--- src/rtl/ahb_apb_bridge_n.sv ---
// rtl/ahb_apb_bridge_n.sv - AHB-Lite slave to N-port APB3 master bridge with slot decoder and response mux (optional APB_TIMEOUT_EN)
module ahb_apb_bridge_n #(
    parameter int NUM_SLAVES     = 16,
    parameter int DEC_LSB        = 20,
    parameter int DEC_W          = 4,
    parameter int TIMEOUT_CYCLES = 255
) (
    input  logic                    HCLK,
    input  logic                    HRESET,
    input  logic                    HSEL,
    input  logic [31:0]             HADDR,
    input  logic [1:0]              HTRANS,
    input  logic                    HWRITE,
    input  logic [31:0]             HWDATA,
    input  logic                    HREADY,
    output logic [31:0]             HRDATA,
    output logic                    HREADYOUT,
    output logic                    HRESP,
    output logic [31:0]             PADDR,
    output logic [NUM_SLAVES-1:0]   PSEL,
    output logic                    PENABLE,
    output logic                    PWRITE,
    output logic [31:0]             PWDATA,
    input  logic [32*NUM_SLAVES-1:0] PRDATA,
    input  logic [NUM_SLAVES-1:0]   PREADY,
    input  logic [NUM_SLAVES-1:0]   PSLVERR
);

    typedef enum logic [2:0] {
        ST_IDLE,
        ST_SETUP,
        ST_ACCESS,
        ST_DONE,
        ST_ERR1,
        ST_ERR2
    } state_t;

    state_t state, state_nxt;

    logic [DEC_W-1:0]      slot_q;
    logic [DEC_W-1:0]      addr_slot;
    logic                  addr_mapped;
    logic                  can_accept;
    logic                  accept;
    logic                  sel_ready;
    logic                  sel_err;
    logic [31:0]           sel_rdata;
    logic [NUM_SLAVES-1:0] slot_onehot;
    logic                  to_hit;

    assign addr_slot   = HADDR[DEC_LSB +: DEC_W];
    assign addr_mapped = ({1'b0, addr_slot} < (DEC_W+1)'(NUM_SLAVES));
    assign can_accept  = (state == ST_IDLE) || (state == ST_DONE) || (state == ST_ERR2);
    assign accept      = can_accept && HSEL && HREADY && ((HTRANS == 2'b10) || (HTRANS == 2'b11));

    // Response mux and select decode driven only by the registered slot index
    always_comb begin
        sel_ready   = 1'b0;
        sel_err     = 1'b0;
        sel_rdata   = '0;
        slot_onehot = '0;
        for (int i = 0; i < NUM_SLAVES; i++) begin
            if (slot_q == DEC_W'(i)) begin
                sel_ready      = PREADY[i];
                sel_err        = PSLVERR[i];
                sel_rdata      = PRDATA[32*i +: 32];
                slot_onehot[i] = 1'b1;
            end
        end
    end

`ifdef APB_TIMEOUT_EN
    logic [15:0] to_cnt;

    // Wait-cycle counter: cleared while entering ACCESS, counts PREADY-low ACCESS cycles
    always_ff @(posedge HCLK or posedge HRESET) begin
        if (HRESET) begin
            to_cnt <= '0;
        end else if (state == ST_SETUP) begin
            to_cnt <= '0;
        end else if ((state == ST_ACCESS) && !sel_ready) begin
            to_cnt <= to_cnt + 16'd1;
        end
    end

    assign to_hit = (to_cnt == 16'(TIMEOUT_CYCLES));
`else
    // No timeout hardware; the parameter only keeps the interface identical across builds
    assign to_hit = 1'b0 & (TIMEOUT_CYCLES < 0);
`endif

    // State register
    always_ff @(posedge HCLK or posedge HRESET) begin
        if (HRESET) begin
            state <= ST_IDLE;
        end else begin
            state <= state_nxt;
        end
    end

    // Next-state and per-state bus outputs
    always_comb begin
        state_nxt = state;
        HREADYOUT = 1'b1;
        HRESP     = 1'b0;
        PSEL      = '0;
        PENABLE   = 1'b0;
        case (state)
            ST_IDLE, ST_DONE, ST_ERR2: begin
                HRESP = (state == ST_ERR2);
                if (accept) begin
                    state_nxt = addr_mapped ? ST_SETUP : ST_ERR1;
                end else begin
                    state_nxt = ST_IDLE;
                end
            end
            ST_SETUP: begin
                HREADYOUT = 1'b0;
                PSEL      = slot_onehot;
                state_nxt = ST_ACCESS;
            end
            ST_ACCESS: begin
                HREADYOUT = 1'b0;
                PSEL      = slot_onehot;
                PENABLE   = 1'b1;
                if (sel_ready) begin
                    state_nxt = sel_err ? ST_ERR1 : ST_DONE;
                end else if (to_hit) begin
                    state_nxt = ST_ERR1;
                end
            end
            ST_ERR1: begin
                HREADYOUT = 1'b0;
                HRESP     = 1'b1;
                state_nxt = ST_ERR2;
            end
            default: begin
                state_nxt = ST_IDLE;
            end
        endcase
    end

    // Address-phase capture; unmapped accesses leave the APB address untouched
    always_ff @(posedge HCLK or posedge HRESET) begin
        if (HRESET) begin
            slot_q <= '0;
            PADDR  <= '0;
            PWRITE <= 1'b0;
        end else if (accept && addr_mapped) begin
            slot_q <= addr_slot;
            PADDR  <= HADDR;
            PWRITE <= HWRITE;
        end
    end

    // Write data is taken at the end of SETUP, when the AHB data phase is valid
    always_ff @(posedge HCLK or posedge HRESET) begin
        if (HRESET) begin
            PWDATA <= '0;
        end else if (state == ST_SETUP) begin
            PWDATA <= HWDATA;
        end
    end

    // Read data registered on successful completion; writes return zero
    always_ff @(posedge HCLK or posedge HRESET) begin
        if (HRESET) begin
            HRDATA <= '0;
        end else if ((state == ST_ACCESS) && sel_ready && !sel_err) begin
            HRDATA <= PWRITE ? 32'h0 : sel_rdata;
        end
    end

endmodule

--- config.mk ---
export PLATFORM = asap7
export DESIGN_NAME = ahb_apb_bridge_n
export DESIGN_NICKNAME = d
export VERILOG_FILES = /design/src/rtl/ahb_apb_bridge_n.sv
export SDC_FILE = /design/constraint.sdc
export NUM_CORES = 1
export LEC_CHECK = 0
export ABC_AREA = 1
export BUFFER_PORTS_ARGS = -buffer_cell BUFx2_ASAP7_75t_R
export CAP_MARGIN = 10
export CORE_AREA = 0.5 0.5 24.4 24.6
export CORNER = BC
export CTS_BUF_LIST = BUFx16f_ASAP7_75t_R
export DETAILED_ROUTE_END_ITERATION = 8
export DIE_AREA = 0 0 24.9 25.1
export HOLD_SLACK_MARGIN = 6.0
export MAX_ROUTING_LAYER = M5
export PLACE_DENSITY = 0.58
export SLEW_MARGIN = 10
export SYNTH_ARGS = -nofsm -noshare
export SYNTH_HDL_FRONTEND = slang
export SYNTH_SLANG_ARGS = --single-unit
export TNS_END_PERCENT = 30
--- constraint.sdc ---
# times in ps, capacitances in fF
create_clock -name HCLK -period 350 [get_ports HCLK]
set_clock_uncertainty 5 [all_clocks]
set_input_delay 0 -clock HCLK [delete_from_list [all_inputs] [get_ports HCLK]]
set_output_delay 0 -clock HCLK [all_outputs]
set_load 5 [all_outputs]
==> results of run 1 <==
-- where the power goes --
part	internal [mW]	switching (mW)
Clock	0.249	0.193
Combinational	1.60	2.55
Sequential	0.664	0.0710
-- layout make-up --
cell class	instances	share of cell area
inverters	134	0.0246
repair buffers	1137	0.345
multi-input cells	962	0.420
clock buffers	9	0.0118
clock inverters	7	0.00458
well taps	178	0.0212
flip-flops and latches	100	0.155
tie cells	100	0.0179
-- routing by layer --
| metal | vias to the layer above | global-route usage | share of wire |
|---|---|---|---|
| M7 | - | - | 0 |
| M6 | 0 | - | 0 |
| M5 | 0 | 0.0372 | 0.048 |
| M4 | 353 | 0.0611 | 0.14 |
| M3 | 1631 | 0.263 | 0.48 |
| M2 | 9156 | 0.271 | 0.33 |
| M1 | 6669 | - | - |
-- cells by family (layout without fill, tap and decap cells) --
| family | Yosys count | after routing | synth area share |
|---|---|---|---|
| compound gates | 436 | 436 | 0.315 |
| xor+xnor | 1 | 1 | 0.00103 |
| buf+inv | 242 | 1287 | 0.0926 |
| flops | 100 | 100 | 0.244 |
| other cells | 1 | 100 | 0.000282 |
| simple gates | 525 | 525 | 0.347 |
-- sequential cells by signal (all words and copies together) (netlist names) --
signal and count:
PWRITE 1, PADDR 32, state 3, PWDATA 32, HRDATA 32
-- layout by cell type, fill, tap and decap left out, types with 39 or more instances in the layout --
master / count
AND3x1: 129
AO21x1: 108
AOI21x1: 100
AOI22x1: 39
BUFx2: 1088
DFFASRHQNx1: 100
INVx1: 127
NAND2x1: 178
NAND3x1: 75
OAI21x1: 149
TIEHIx1: 100
-- cell usage after synthesis, drive strengths merged (39+ instances only) --
| library cell | n | area, sq um |
|---|---|---|
| NOR2 | 43 | 4.05 |
| INV | 134 | 6.02 |
| NAND2 | 184 | 16.4 |
| AND3 | 129 | 11.3 |
| DFFASRHQN | 100 | 37.9 |
| AO21 | 108 | 9.45 |
| NAND3 | 75 | 12.0 |
| AOI21 | 100 | 11.7 |
| AOI22 | 39 | 5.69 |
| BUF | 108 | 8.35 |
| OAI21 | 149 | 17.4 |
-- repair_timing --
action	CTS	global route
setup buffers	0	5
setup endpoints to repair	0	30
hold endpoints to repair	144	1
resized for setup	0	3
hold buffers	358	1
-- per-stage QoR --
stage	util	setup slack (ps)	total power [mW]	cells	hold slack [ps]
floorplan	-	84.8	3.64	1404	6.20
global placement	0.374	28.6	4.50	2247	18.5
detailed placement	0.374	25.7	4.51	2247	18.8
CTS	0.427	2.71	5.29	2621	6.31
global route	0.428	0.0774	5.51	2627	7.02
finish	0.428	8.98	5.32	2627	5.33
-- critical path: cells and delay by family (launching register included) --
| kind | cells | cell delay (ps) |
|---|---|---|
| flip-flops | 1 | 54 |
| AO/OA/AOI/OAI | 4 | 49 |
| AND/OR/NAND/NOR | 6 | 88 |
| buffers and inverters | 5 | 96 |
-- final timing paths --
path / slack (ps) / end / cells past startpoint / startpoint
min in group asynchronous: 14 / PWDATA[17] / 4 / HRESET
setup reg to reg: 9 / HRDATA[21] / 15 / PADDR[23]
setup / recovery: 9 / HRDATA[21] / 15 / PADDR[23]
hold / removal: 5 / HRDATA[31] / 6 / PRDATA[415]
hold reg to reg: 40 / HRDATA[31] / 3 / HRDATA[31]
max in group asynchronous: 227 / HRDATA[31] / 5 / HRESET
==> out/metrics.csv, run 1 <==
metric,value,unit
Syn Std Cell Area,155,sq um
synth warn,1,
1st-iter DRT viols,251,
wire length on M4,974,microns
Setup CP Type,flop to flop,
Via-to-Cell Ratio,6.78,
clk root buf,BUFx16f,
final WL,6.92,mm
worst vdd ir,9.76,mV
Rows,89,
post-DP HPWL,5.69,mm
vias in the first global route,17100,
Max-Cap Viols,0,
relative slew slack,0.411,
CTS tree,done,
Worst path slowest cell,DFFASRHQNx1,
static leakage,148,nW
"Slew Viols, Final",0,
Die X,24.9,microns
Post-synth ARST share,1.00,
proportion of layout cells with a drive suffix above 1,0.501,
total clock sinks,100,
critical path required time,370,ps
CP Max Fanout,29,
"Min Clock Period, post-route",341,ps
post-synthesis sequential area ratio,0.244,
RSZ-0062 raised after global routing,false,
Die Y,25.1,microns
drt drc,0,
initial core utilization,0.271,
FF/Latch Area,37.9,sq um
Setup TNS,0,ps
Max Fclk,2930,MHz
number of antenna diodes,0,
setup violators final,0,
"most used cell, CP",OAI21x1,
I/O pin count,731,
placed cell area,214,sq um
CP arrival,361,ps
worst skew pair latency,40,ps
crit path capture type,flop,
post-DR wirelength/cell,2.63,microns
worst path cell trace,"BUFx6f, BUFx3, NAND2x2, NOR2x1, BUFx6f, AOI21x1, NAND2x1, OAI21x1, NAND3x1, NOR3x1, NAND3x1, OAI21x1, BUFx2, OAI21x1, BUFx2",
Total Nets Final,3059,
area of the multi-input gates,103,sq um
Max H-tree Level,3,
gr ovfl total,0,
global placement routability congestion,0.679,
final instance area,245,sq um
"Primary FF master, synth",DFFASRHQNx1,
Tightest Pin Transition,188,ps
first-pass GRT wire length,9.87,mm
Mapped Avg Cell Area,0.119,sq um
TritonRoute pass-1 iters,4,
largest net degree at the start of global routing,56,
number of library cell types mapped by synthesis,31,
Clock Pin Slew Worst Setup and Hold Paths,12,ps
Num CTS Buffers,9,
final worst path period share,0.974,
Core Box Area,572,sq um
via count,17800,
Max stage delay on crit path,54,ps
register bit count reported by yosys,100,
die area,625,sq um
Antenna Nets Post-Route,0,
Mapped Cells,1305,
outcome,completed,
Startpoint Class,flop,
deepest clock path buffer count,2,
PortBufs,729,
Cell Pwr Density,21700,nW/um^2
M3 WL post-DR,3.29,mm
GRT Total Usage,0.168,
WL M2,2.32,mm
HP Class,input pin to flop,
fill count,2897,
Final Hold Fails,0,
Area Growth Syn to Fin,57.8,%
(Power assumes the default switching activity.)
==> run 2, diff against run 1 <==
- CTS_BUF_LIST: BUFx16f_ASAP7_75t_R -> default
==> run 2 against run 1 <==
Compared with the run above: fmax shrank 1.6%; via count rose by 2.0%; setup slack worse by 5.4 ps; count of clock-buffer cells in the layout grew 1; sequential share of layout area decreased by 0.27 points; die area stayed put; core utilization rose by 0.76 points; largest cell class unchanged; global-route usage is 0.21 points higher; wire length grew 1.4%; register-to-register slack got worse by 5 ps; design area up 1.8%.
==> out/metrics.csv, run 2 (synthesized netlist as in run 1, its figures left out) <==
metric,value,unit,change
Final Hold Fails,0,,unchanged
total clock sinks,100,,unchanged
setup violators final,0,,unchanged
"most common cell after layout, fill and taps aside",BUFx2,,
Num CTS Buffers,9,,unchanged
fin cells,2702,,+2.9%
Core Box Area,572,sq um,unchanged
final worst path period share,0.990,,+0.0154
1st-iter DRT viols,260,,+3.6%
Die X,24.9,microns,unchanged
proportion of layout cells with a drive suffix above 1,0.516,,+0.0148
vias in the first global route,17400,,+1.9%
drt drc,0,,unchanged
GRT Total Usage,0.170,,+0.00213
Antenna Nets Post-Route,0,,unchanged
Rows,89,,unchanged
"Min Clock Period, post-route",346,ps,+5.37 ps
largest net degree at the start of global routing,56,,unchanged
via count,18200,,+2.0%
RSZ-0062 raised after global routing,false,,
Area Growth Syn to Fin,60.6,%,
relative slew slack,0.422,,+0.0103
R2R setup slack,4,ps,-5 ps
gr ovfl total,0,,unchanged
DP Cell Count,2247,,unchanged
Clock Pin Slew Worst Setup and Hold Paths,17,ps,+5 ps
Setup TNS,0,ps,unchanged
Total Nets Final,3134,,+2.5%
CTS tree,done,,
fill count,2914,,+0.59%
Regs by FF count,"HRDATA x32, PADDR x32, PWDATA x32",,
I/O pin count,731,,unchanged
TritonRoute pass-1 iters,4,,unchanged
global placement routability congestion,0.679,,unchanged
crit path capture type,flop,,
CP Max Fanout,29,,unchanged
number of antenna diodes,0,,unchanged
Via-to-Cell Ratio,6.72,,-0.85%
"commonest cells after routing, fill and taps aside","1,163 x BUFx2, 178 x NAND2x1, 149 x OAI21x1",,
PortBufs,729,,unchanged
Max-Cap Viols,0,,unchanged
post-route setup slack,3.60,ps,-5.37 ps
worst slack at placement,25.7,ps,unchanged
clk root buf,BUFx8,,
Tightest Pin Transition,185,ps,-3.30 ps
FF/Latch Area,37.9,sq um,unchanged
Max H-tree Level,3,,unchanged
Cell Pwr Density,21400,nW/um^2,-1.5%
first-pass GRT wire length,10.0,mm,+1.6%
worst skew pair latency,46,ps,+6 ps
Setup CP Type,flop to flop,,
outcome,completed,,
final core utilization,0.436,,+0.00757
Max Fclk,2890,MHz,-1.6%
HP Class,input pin to async pin,,
"Slew Viols, Final",0,,unchanged
critical path required time,376,ps,+6 ps
final instance area,249,sq um,+1.8%
post-DP HPWL,5.69,mm,unchanged
initial core utilization,0.271,,unchanged
CP arrival,372,ps,+11 ps
worst vdd ir,9.17,mV,-6.0%
die area,625,sq um,unchanged
post-DR wirelength/cell,2.60,microns,-1.4%
placed cell area,214,sq um,unchanged
final WL,7.02,mm,+1.4%
Die Y,25.1,microns,unchanged
deepest clock path buffer count,2,,unchanged
area of the multi-input gates,103,sq um,unchanged
Startpoint Class,flop,,
static leakage,150,nW,+1.3%
==> run 2: changes by cell type in the layout (fill, tap and decap cells not counted) <==
| cell | before | now |
|---|---|---|
| BUFx12 | 0 | 1 |
| INVx2 | 4 | 3 |
| BUFx16f | 9 | 0 |
| BUFx2 | 1088 | 1163 |
| BUFx8 | 0 | 9 |
==> run 2: timing repair <==
action                                 CTS  global route
resized for setup                        0             3
setup buffers                            0             5
hold buffers                           429             5
endpoints found under the hold margin  144             5
setup endpoints to repair                0            32
==> run 2: path summary, 6_finish.rpt <==
path	from	to	cells after the start
setup / recovery	PADDR[23]	HRDATA[26]	15
hold / removal	HRESET	PWDATA[17]	4
setup reg to reg	PADDR[23]	HRDATA[26]	15
hold reg to reg	HRDATA[27]	HRDATA[27]	3
max in group asynchronous	HRESET	HRDATA[23]	5
min in group HCLK	PRDATA[412]	HRDATA[28]	7
==> run 2: area by class of cell <==
class,instances,share of cell area
Tap cell,178,0.0208
Clock inverter,6,0.00427
Tie cell,100,0.0175
Clock buffer,10,0.00725
Sequential cell,100,0.152
Multi-Input combinational cell,962,0.413
Inverter,134,0.0242
Timing Repair Buffer,1212,0.361
==> run 2: stage by stage <==
step | power, mW | hold slack, ps
4_1_cts | 5.30 | 6.06
6_report | 5.34 | 6.53
2_1_floorplan | 3.64 | 6.20
3_5_place_dp | 4.51 | 18.8
3_3_place_gp | 4.50 | 18.5
5_1_grt | 5.53 | 6.03
==> run 2: per-layer routing <==
| metal | wire length [microns] | vias to the layer above | share of wire | track usage |
|---|---|---|---|---|
| M2 | 2350 | 9313 | 0.33 | 0.275 |
| M3 | 3350 | 1669 | 0.48 | 0.268 |
| M6 | 0 | 0 | 0 | - |
| M5 | 343 | 0 | 0.049 | 0.0385 |
| M1 | - | 6819 | - | - |
| M7 | 0 | - | 0 | - |
| M4 | 975 | 360 | 0.14 | 0.0593 |
==> run 2: where the power goes <==
group | internal, mW | total (mW) | leakage, nW | switching [mW]
combinational | 1.70 | 4.28 | 137 | 2.58
clock | 0.150 | 0.322 | 2.11 | 0.171
sequential | 0.662 | 0.734 | 11.2 | 0.0714
total | 2.51 | 5.34 | 150 | 2.82
==> run 2: worst max-delay path, stage by stage (launching register included) <==
cell and delay [ps]:
DFFASRHQNx1 55, BUFx6f 21, BUFx3 22, NAND2x2 13
NOR2x1 16, BUFx6f 22, NAND2x1 16, NAND3x1 17
OAI21x1 12, NAND3x1 14, NOR3x1 18, NAND3x1 17
OAI21x1 9, BUFx2 18, OAI21x1 8, BUFx2 14
==> run 3, diff against run 2 <==
- ABC_AREA: 1 -> default
- CORE_AREA: 0.5 0.5 24.4 24.6 -> 0.5 0.5 24.3 24.5
- CTS_BUF_LIST: default -> BUFx8_ASAP7_75t_R
- DIE_AREA: 0 0 24.9 25.1 -> 0 0 24.8 25
- PLACE_DENSITY: 0.58 -> 0.53
==> run 3 against run 2 <==
Compared with the run above: critical path depth decreased by 3; wire length decreased by 1.1%; count of clock-buffer cells in the layout decreased by 1; global-route usage decreased by 0.31 points; largest cell class is now non-clock buffers; highest routed layer unchanged.
==> out/metrics.csv, run 3 <==
metric,value,unit,change
Cell Pwr Density,24700,nW/um^2,+15%
switching share of power,0.452,,-0.0772
Max-Cap Viols,0,,unchanged
post-DP HPWL,5.37,mm,-5.6%
"most common cell after layout, fill and taps aside",BUFx2,,
total clock sinks,100,,unchanged
most frequent cells after synthesis,"167 x AO21x1, 131 x OA21x2, 100 x DFFASRHQNx1, 100 x INVx1, 93 x BUFx2",,
post-DR wirelength/cell,2.86,microns,+10%
largest net degree at the start of global routing,69,,+23%
first-pass GRT wire length,9.57,mm,-4.6%
Worst Reg-to-Reg Cells,12,,-3
Setup CP Type,flop to flop,,
Rows,88,,-1.1%
relative slew slack,0.546,,+0.125
Setup TNS,0,ps,unchanged
post-synthesis sequential area ratio,0.296,,+0.0515
TritonRoute pass-1 iters,4,,unchanged
worst vdd ir,8.80,mV,-4.0%
Max H-tree Level,3,,unchanged
Yosys top cell area share,0.296,,+0.0515
fin cells,2423,,-10%
"commonest cells after routing, fill and taps aside","1,192 x BUFx2, 167 x AO21x1, 131 x OA21x2",,
CTS tree,done,,
number of library cell types mapped by synthesis,36,,+16%
RSZ-0062 raised after global routing,false,,
drt drc,0,,unchanged
setup violators final,0,,unchanged
"Slew Viols, Final",0,,unchanged
Regs by FF count,"HRDATA x32, PADDR x32, PWDATA x32",,
HP Class,input pin to flop,,
Startpoint Class,flop,,
Net Switching,2.49,mW,-12%
Antenna Nets Post-Route,0,,unchanged
deepest clock path buffer count,2,,unchanged
final worst path period share,0.980,,-0.00948
worst skew pair latency,46,ps,about the same
"top cells by area, synth","DFFASRHQNx1 30%, AO21x1 11%, OA21x2 10%, AO222x2 8.5%, AO221x1 7.4%",,
Clock Pin Slew Worst Setup and Hold Paths,19,ps,+2 ps
proportion of layout cells with a drive suffix above 1,0.668,,+0.153
"Min Clock Period, post-route",343,ps,-3.32 ps
placed cell area,186,sq um,-13%
synth warn,1,,unchanged
Comb pwr share,0.786,,-0.016
initial core utilization,0.227,,-0.0442
gr ovfl total,0,,unchanged
DP Cell Count,1940,,-14%
crit path capture type,flop,,
I/O pin count,731,,unchanged
Die Y,25,microns,-0.40%
Tightest Pin Transition,145,ps,-39.9 ps
static leakage,132,nW,-12%
clk root buf,BUFx8,,
Final Hold Fails,0,,unchanged
outcome,completed,,
Total Power,5.51,mW,+3.3%
Post-synth ARST share,1.00,,unchanged
register bit count reported by yosys,100,,unchanged
Max Fclk,2910,MHz,+0.97%
"Primary FF master, synth",DFFASRHQNx1,,
Mapped Avg Cell Area,0.128,sq um,+7.3%
WHS Path Cells,6,,
via count,17300,,-4.5%
most frequent cell after synthesis,AO21x1,,
Core Box Area,565,sq um,-1.3%
global placement routability congestion,0.698,,+2.8%
final instance area,223,sq um,-10%
GRT Total Usage,0.167,,-0.00313
final WL,6.94,mm,-1.1%
vias in the first global route,16300,,-6.5%
share of total power in sequential cells,0.157,,+0.020
Area Growth Syn to Fin,74.2,%,
die area,620,sq um,-0.80%
Internal,3.02,mW,+20%
1st-iter DRT viols,388,,+49%
CP Max Fanout,33,,+14%
critical path required time,388,ps,+12 ps
Total Nets Final,2857,,-8.8%
Num CTS Buffers,9,,unchanged
Die X,24.8,microns,-0.40%
PortBufs,729,,unchanged
Syn Std Cell Area,128,sq um,-17%
CP arrival,381,ps,+9 ps
number of antenna diodes,0,,unchanged
Yosys top cell by area,DFFASRHQNx1,,
clock network power share,0.057,,-0.003
Hold WS,7.17,ps,+0.641 ps
Via-to-Cell Ratio,7.16,,+6.5%
Mapped Cells,1004,,-23%
[run 3: power groups by stage]
stage	combinational [mW]	clock [mW]	sequential, mW
2_1_floorplan	2.86	0	0.864
3_3_place_gp	3.66	0	0.879
3_5_place_dp	3.67	0	0.882
4_1_cts	4.21	0.319	0.869
5_1_grt	4.49	0.333	0.874
6_report	4.33	0.315	0.864
[run 3: final cells by class]
cell class,count,area (sq um)
Clock buffer,9,1.57
Clock inverter,7,1.56
Fill cell,2903,341
Inverter,103,4.58
Multi-Input combinational cell,694,77.1
Sequential cell,100,37.9
Tap cell,176,5.13
Tie cell,100,4.37
Timing Repair Buffer,1234,90.9
[run 3: final timing paths]
kind / startpoint / end / slack [ps]
hold / removal: PRDATA[451] / HRDATA[3] / 7
max in group asynchronous: HRESET / PADDR[20] / 288
setup / recovery: PADDR[21] / HRDATA[12] / 7
setup reg to reg: PADDR[21] / HRDATA[12] / 7
hold reg to reg: PWDATA[26] / PWDATA[26] / 44
min in group asynchronous: HRESET / PWDATA[9] / 13
[run 3: worst max-delay path: stages, from the launching register on]
cell and delay, ps:
DFFASRHQNx1 61, BUFx3 26, AND2x4 21, AND3x1 15
BUFx3 22, AO222x2 47, OR3x1 25, AO21x1 22
AO21x1 21, AOI21x1 9, BUFx2 14, OAI22x1 7
BUFx2 16
[run 3: logic make-up (layout without fill, tap and decap cells)]
group / count (synthesis) / after routing / synth area share
compound gates: 546 / 546 / 0.496
buf+inv: 209 / 1353 / 0.102
flops: 100 / 100 / 0.296
other cells: 1 / 100 / 0.000341
simple gates: 148 / 148 / 0.106
[run 3: per-layer routing]
metal / wire (microns) / global-route usage / vias to the layer above / share of wire
M7: 0 / - / - / 0
M6: 0 / - / 0 / 0
M5: 514 / 0.0574 / 0 / 0.074
M4: 956 / 0.0587 / 424 / 0.14
M3: 2990 / 0.236 / 1760 / 0.43
M2: 2480 / 0.284 / 8878 / 0.36
M1: - / - / 6280 / -
[run 3: stage by stage]
step | utilization | setup slack (ps)
floorplan | - | 67.6
global placement | 0.329 | 23.0
detailed placement | 0.329 | 21.0
CTS | 0.385 | 4.98
global route | 0.395 | 2.65
finish | 0.395 | 6.92
[run 3: timing repair]
action / 4_1_cts / 5_1_grt
endpoints found under the setup margin: 0 / 22
hold endpoints to repair: 131 / 48
hold buffers: 392 / 71
resized for setup: 0 / 4
setup buffers: 0 / 4
